## src/rtl/freq_result_calc.sv

```systemverilog
`default_nettype none
// ============================================================================
// freq_result_calc: runs one period measurement, picks the finest in-range
// channel count and divides it into a frequency result. Rev 1.0
// ============================================================================
module freq_result_calc #(
  parameter int unsigned   NCH       = 10,
  parameter int unsigned   CW        = 32,
  parameter logic [63:0]   BASE_HZ   = 64'd100_000_000,
  parameter logic [63:0]   SCALE     = 64'd1,
  parameter logic [CW-1:0] MIN_COUNT = 16,
  parameter logic [CW-1:0] MAX_COUNT = 32'hFFFF_FFF0,
  parameter int unsigned   TIMEOUT   = 100_000_000
) (
  input  logic                    clk,
  input  logic                    rst_n,
  input  logic                    req_i,
  input  logic                    meas_busy_i,
  input  logic [NCH-1:0][CW-1:0]  val_i,
  output logic                    meas_start_o,
  output logic                    busy_o,
  output logic                    result_valid_o,
  output logic [31:0]             freq_o,
  output logic [3:0]              chan_o,
  output logic [1:0]              err_o
);

  localparam int unsigned IW   = $clog2(NCH + 1);
  localparam logic [63:0] PROD = BASE_HZ * SCALE;

  typedef enum logic [2:0] {
    S_IDLE, S_START, S_WAIT_HI, S_WAIT_LO, S_CAPTURE, S_SELECT, S_DIVIDE, S_DONE
  } state_t;

  state_t                 state_q;
  logic                   meas_start_q, busy_q, rv_q;
  logic [31:0]            freq_q;
  logic [3:0]             chan_q;
  logic [1:0]             err_q;
  logic [31:0]            tcnt_q;
  logic [NCH-1:0][CW-1:0] cap_q;
  logic [IW-1:0]          idx_q, sel_q;
  logic                   found_q;
  logic [63:0]            rem_q, quo_q, div_q;
  logic [5:0]             dcnt_q;

  logic [CW-1:0] cur_cnt, sel_cnt;
  logic          cur_ok, found_d, ge;
  logic [IW-1:0] sel_d;
  logic [63:0]   num_d, rem_d, quo_d;
  logic [64:0]   trial;

  always_comb begin
    cur_cnt = '0;
    sel_cnt = '0;
    if (idx_q < IW'(NCH)) cur_cnt = cap_q[idx_q];
    cur_ok  = (cur_cnt >= MIN_COUNT) && (cur_cnt <= MAX_COUNT) && (idx_q < IW'(NCH));
    found_d = found_q | cur_ok;
    sel_d   = found_q ? sel_q : idx_q;
    if (sel_d < IW'(NCH)) sel_cnt = cap_q[sel_d];
    num_d   = PROD >> sel_d;
    // One restoring step: the remainder stays below the divisor, so 65 bits suffice.
    trial   = {rem_q, quo_q[63]};
    ge      = trial >= {1'b0, div_q};
    rem_d   = ge ? 64'(trial - {1'b0, div_q}) : trial[63:0];
    quo_d   = {quo_q[62:0], ge};
  end

  always_ff @(posedge clk) begin
    if (!rst_n) begin
      state_q      <= S_IDLE;
      meas_start_q <= 1'b0;
      busy_q       <= 1'b0;
      rv_q         <= 1'b0;
      freq_q       <= '0;
      chan_q       <= '0;
      err_q        <= '0;
      tcnt_q       <= '0;
      cap_q        <= '0;
      idx_q        <= '0;
      sel_q        <= '0;
      found_q      <= 1'b0;
      rem_q        <= '0;
      quo_q        <= '0;
      div_q        <= '0;
      dcnt_q       <= '0;
    end else begin
      case (state_q)
        S_IDLE: begin
          if (req_i) begin
            state_q      <= S_START;
            meas_start_q <= 1'b1;
            busy_q       <= 1'b1;
          end
        end
        S_START: begin
          meas_start_q <= 1'b0;
          tcnt_q       <= '0;
          state_q      <= S_WAIT_HI;
        end
        S_WAIT_HI, S_WAIT_LO: begin
          tcnt_q <= tcnt_q + 1;
          if (tcnt_q == TIMEOUT - 1) begin
            state_q <= S_DONE;
            rv_q    <= 1'b1;
            freq_q  <= '0;
            chan_q  <= '0;
            err_q   <= 2'd2;
          end else if (state_q == S_WAIT_HI && meas_busy_i) begin
            state_q <= S_WAIT_LO;
          end else if (state_q == S_WAIT_LO && !meas_busy_i) begin
            state_q <= S_CAPTURE;
          end
        end
        S_CAPTURE: begin
          cap_q   <= val_i;
          idx_q   <= '0;
          sel_q   <= '0;
          found_q <= 1'b0;
          state_q <= S_SELECT;
        end
        S_SELECT: begin
          idx_q   <= idx_q + 1'b1;
          found_q <= found_d;
          sel_q   <= sel_d;
          // A miss spends one extra resolve cycle (idx == NCH) before reporting.
          if (idx_q == IW'(NCH - 1) && found_d) begin
            quo_q   <= num_d;
            rem_q   <= '0;
            div_q   <= {{(64-CW){1'b0}}, sel_cnt};
            dcnt_q  <= '0;
            state_q <= S_DIVIDE;
          end else if (idx_q == IW'(NCH)) begin
            state_q <= S_DONE;
            rv_q    <= 1'b1;
            freq_q  <= '0;
            chan_q  <= '0;
            err_q   <= 2'd1;
          end
        end
        S_DIVIDE: begin
          rem_q  <= rem_d;
          quo_q  <= quo_d;
          dcnt_q <= dcnt_q + 1'b1;
          if (dcnt_q == 6'd63) begin
            state_q <= S_DONE;
            rv_q    <= 1'b1;
            freq_q  <= (quo_d[63:32] != 32'd0) ? 32'hFFFF_FFFF : quo_d[31:0];
            chan_q  <= 4'(sel_q);
            err_q   <= 2'd0;
          end
        end
        S_DONE: begin
          rv_q    <= 1'b0;
          busy_q  <= 1'b0;
          state_q <= S_IDLE;
        end
        default: state_q <= S_IDLE;
      endcase
    end
  end

  assign meas_start_o   = meas_start_q;
  assign busy_o         = busy_q;
  assign result_valid_o = rv_q;
  assign freq_o         = freq_q;
  assign chan_o         = chan_q;
  assign err_o          = err_q;

endmodule
`default_nettype wire

```

## config.mk

```make
export PLATFORM = ihp-sg13g2
export DESIGN_NAME = freq_result_calc
export DESIGN_NICKNAME = d
export VERILOG_FILES = /design/src/rtl/freq_result_calc.sv
export SDC_FILE = /design/constraint.sdc
export NUM_CORES = 2
export LEC_CHECK = 0
export BUFFER_PORTS_ARGS = -buffer_cell sg13g2_buf_2
export CORE_MARGIN = 17
export CORE_UTILIZATION = 30
export DETAILED_ROUTE_END_ITERATION = 16
export HOLD_SLACK_MARGIN = 0.02
export PLACE_DENSITY_LB_ADDON = 0.25
export SYNTH_ARGS = -nofsm -noshare
export SYNTH_HDL_FRONTEND = slang
export SYNTH_SLANG_ARGS = --single-unit
```

## constraint.sdc

```tcl
create_clock -name clk -period 6.2 [get_ports clk]
set_input_delay 1.24 -clock clk [delete_from_list [all_inputs] [get_ports clk]]
set_output_delay 1.24 -clock clk [all_outputs]
set_load 0.1 [all_outputs]
```

==> reports/metrics.yaml <==
drive_gt1_frac: 0.0989
fin_tns_setup_ns: 0
synth_top_area_cell: "dfrbpq_1"
drv_slew: 0
clk_latency_ns: 0.35
crit_slowest_cell: "buf_1"
grt_use_total: 0.0872
violations: "fanout limit"
ant_nets: 0
synth_area_per_cell_um2: 16.0
p_leak_nw: 8520
dp_hpwl_um: 137000
synthTopCellsByArea: "dfrbpq_1, a21oi_1, o21ai_1"
synthFlopType: "dfrbpq_1"
routed_wl_um: 165000
dp.cells: 4784
max_freq_ghz: 0.235
cts.sinks: 571
grt_pass1_wl_um: 237000
rsz0062_at_grt: "no"
cts_tree: "done"
grt_start_max_net_pins: 17
hp-class: "reg -> reg"
clkTransAtPathRegs_ns: 0.03
setup-violations-final: 0
final.period_utilization: 0.686
dr.first_iter.drc_count: 1898
port_buffers: 364
fin_skew_ns: 0.0149
grt_pass1_vias: 31400
cts_setup_buffers: 0
cp-end-kind: "flop"
place_worst_setup_slack_ns: 1.99
critPathMostFrequentCell: "buf_1"
finalHoldWorstSlack_ns: 0.278
max-slew-margin-rel: 0.740
ys_seq_elements: 571
cp-start-kind: "flop"
multi_input_area_mm2: 0.0292
hold_buffers: 0
ys_seq_area_frac: 0.452
p_int_mw: 7.71
clock_path_buffers: 3
fin_cells: 4884
power_switching_mw: 1.86
final_util: 0.356
register_area_mm2: 0.0280
post-route-min-period_ns: 4.25
cts-resized-gates: 0
ios: 365
p_seq_frac: 0.548
drv_fanout: 1
taps: 0
critPathMaxStageDelay_ns: 0.40
swShare: 0.194
antenna_found_initial: 0
cts_made_buffers: 89
combPwrFrac: 0.089
ys_types: 41
syn_inst: 3860
die_height_um: 488
coreArea_mm2: 0.204
dieArea_mm2: 0.238
fillerInstances: 13200
ys_warn_count: 1
overflow: 0
synth_top_area_frac: 0.452
initial_core_util: 0.303
status: "finished, violations left"
powerDensity_mw_per_mm2: 132
worst_slew_pin_slew_ns: 0.651
htreeDepth: 4
cp.arrival_ns: 4.47
cts_root_buf: "buf_16"
path_cells: "buf_1 -> buf_1 -> buf_1 -> mux4_1 -> a22oi_1 -> nand4_1 -> nor4_2 -> nand4_1 -> o21ai_1 -> a21o_2 -> and2_1 -> and2_2 -> buf_1 -> buf_1 -> buf_1 -> buf_1 -> a21oi_1 -> nand4_1"
syn-cell-area_mm2: 0.0619
crit_fanout: 8
fp-row-count: 119
n_antenna_cell: 0
die_x_um: 488
wl_per_cell_um: 33.7
hold_violations: 0
crit_type: "reg -> reg"
num-nets-final: 5199
syn_to_final_growth_pct: 17.3
num_vias: 30500
gp_congestion: 0.564
vias_per_cell: 6.24
ir_worst_vdd_mv: 4.21
p_clk_frac: 0.364
drt-pass1-iter-count: 5
max-cap-violations: 0
fin_ws_ns: 1.95
crit_required_ns: 6.42
drt_drc_violations_left: 0
-- worst max-delay path: cells and delay by family (launching register included) --
family          cells  cell delay [ns]
simple gates        6             1.01
flops               1             0.32
buf+inv             7             1.85
compound gates      4             0.65
mux                 1             0.30
-- kinds of logic after synthesis --
family | share of synthesized area
compound gates | 0.193
xor+xnor | 0.0174
buf+inv | 0.0761
flops | 0.452
mux | 0.0945
other cells | 0.000117
simple gates | 0.167
-- sequential cells by signal, summed over array words and instances, names as in the netlist --
| name | flops |
|---|---|
| freq_o | 32 |
| quo_q | 64 |
| result_valid_o | 1 |
| div_q | 32 |
| cap_q | 320 |
| rem_q | 64 |
| dcnt_q | 6 |
| err_o | 2 |
| tcnt_q | 32 |
| found_q | 1 |
| chan_o | 4 |
| idx_q | 4 |
| sel_q | 4 |
| meas_start_o | 1 |
| busy_o | 1 |
| state_q | 3 |
-- metrics by stage --
stage,area [µm²],power (mW)
after floorplan,66000,5.83
after global placement,68100,6.13
after detailed placement,68100,6.13
after CTS,72600,9.60
after global routing,72600,9.84
final,72600,9.58
-- final cells by class --
type | instances | area share
inverter | 56 | 0.00420
timing repair buffer | 812 | 0.0903
clock buffer | 98 | 0.0609
tie | 571 | 0.0571
clock inverter | 2 | 0.000150
multi-input combinational | 2774 | 0.402
sequential | 571 | 0.385
-- cells in the final DEF (no fill, tap or decap), drive strengths merged --
cell and instances:
mux4 122, nor2 242, nor3 49, tiehi 571, nand2b 53, a21oi 593
dfrbpq 571, a21o 34, nor4 42, or2 10, mux2 66, nand2 547
nand4 48, o21ai 515, xor2 21, nor2b 64, nand3b 11, or4 7
buf 910, a22oi 107, and4 7, or3 7, nand3 104, xnor2 53
a221oi 20, inv 58, and2 41, and3 11
-- routing by layer --
| layer | share of wire | track usage | routed length (µm) |
|---|---|---|---|
| Metal5 | 0.00016 | 0 | 26 |
| Metal4 | 0.044 | 0.00682 | 7210 |
| Metal3 | 0.47 | 0.150 | 77200 |
| Metal2 | 0.49 | 0.197 | 80200 |
-- synthesized netlist by cell type (10+ instances only) --
| library cell | n |
|---|---|
| nor2_1 | 239 |
| xor2_1 | 21 |
| nand2b_1 | 52 |
| nor4_1 | 37 |
| buf_16 | 11 |
| nand2_1 | 546 |
| and3_1 | 11 |
| o21ai_1 | 515 |
| mux4_1 | 122 |
| nand3_1 | 104 |
| nand4_1 | 48 |
| dfrbpq_1 | 571 |
| buf_4 | 28 |
| inv_1 | 56 |
| buf_1 | 329 |
| a221oi_1 | 20 |
| buf_8 | 20 |
| xnor2_1 | 53 |
| and2_1 | 40 |
| buf_2 | 70 |
| a21o_1 | 33 |
| nor2b_1 | 60 |
| a21oi_1 | 592 |
| mux2_1 | 66 |
| a22oi_1 | 107 |
| or2_1 | 10 |
| nand3b_1 | 11 |
| nor3_1 | 46 |
-- worst paths after layout --
kind	start	to	slack, ns	cells past startpoint
setup / recovery	idx_q[0]$_SDFFE_PN0P_	rem_q[15]$_SDFFE_PN0P_	1.95	18
hold / removal	meas_start_o$_SDFFE_PN0P_	meas_start_o$_SDFFE_PN0P_	0.28	2
setup reg to reg	idx_q[0]$_SDFFE_PN0P_	rem_q[15]$_SDFFE_PN0P_	1.95	18
hold reg to reg	meas_start_o$_SDFFE_PN0P_	meas_start_o$_SDFFE_PN0P_	0.28	2
-- power groups by stage --
stage | sequential (mW) | clock (mW) | combinational, mW
6_report | 5.25 | 3.48 | 0.852
5_1_grt | 5.25 | 3.66 | 0.929
4_1_cts | 5.25 | 3.51 | 0.848
3_5_place_dp | 5.29 | 0 | 0.844
3_3_place_gp | 5.29 | 0 | 0.844
2_1_floorplan | 5.37 | 0 | 0.455
No activity file was read; power rests on OpenSTA's default activity.
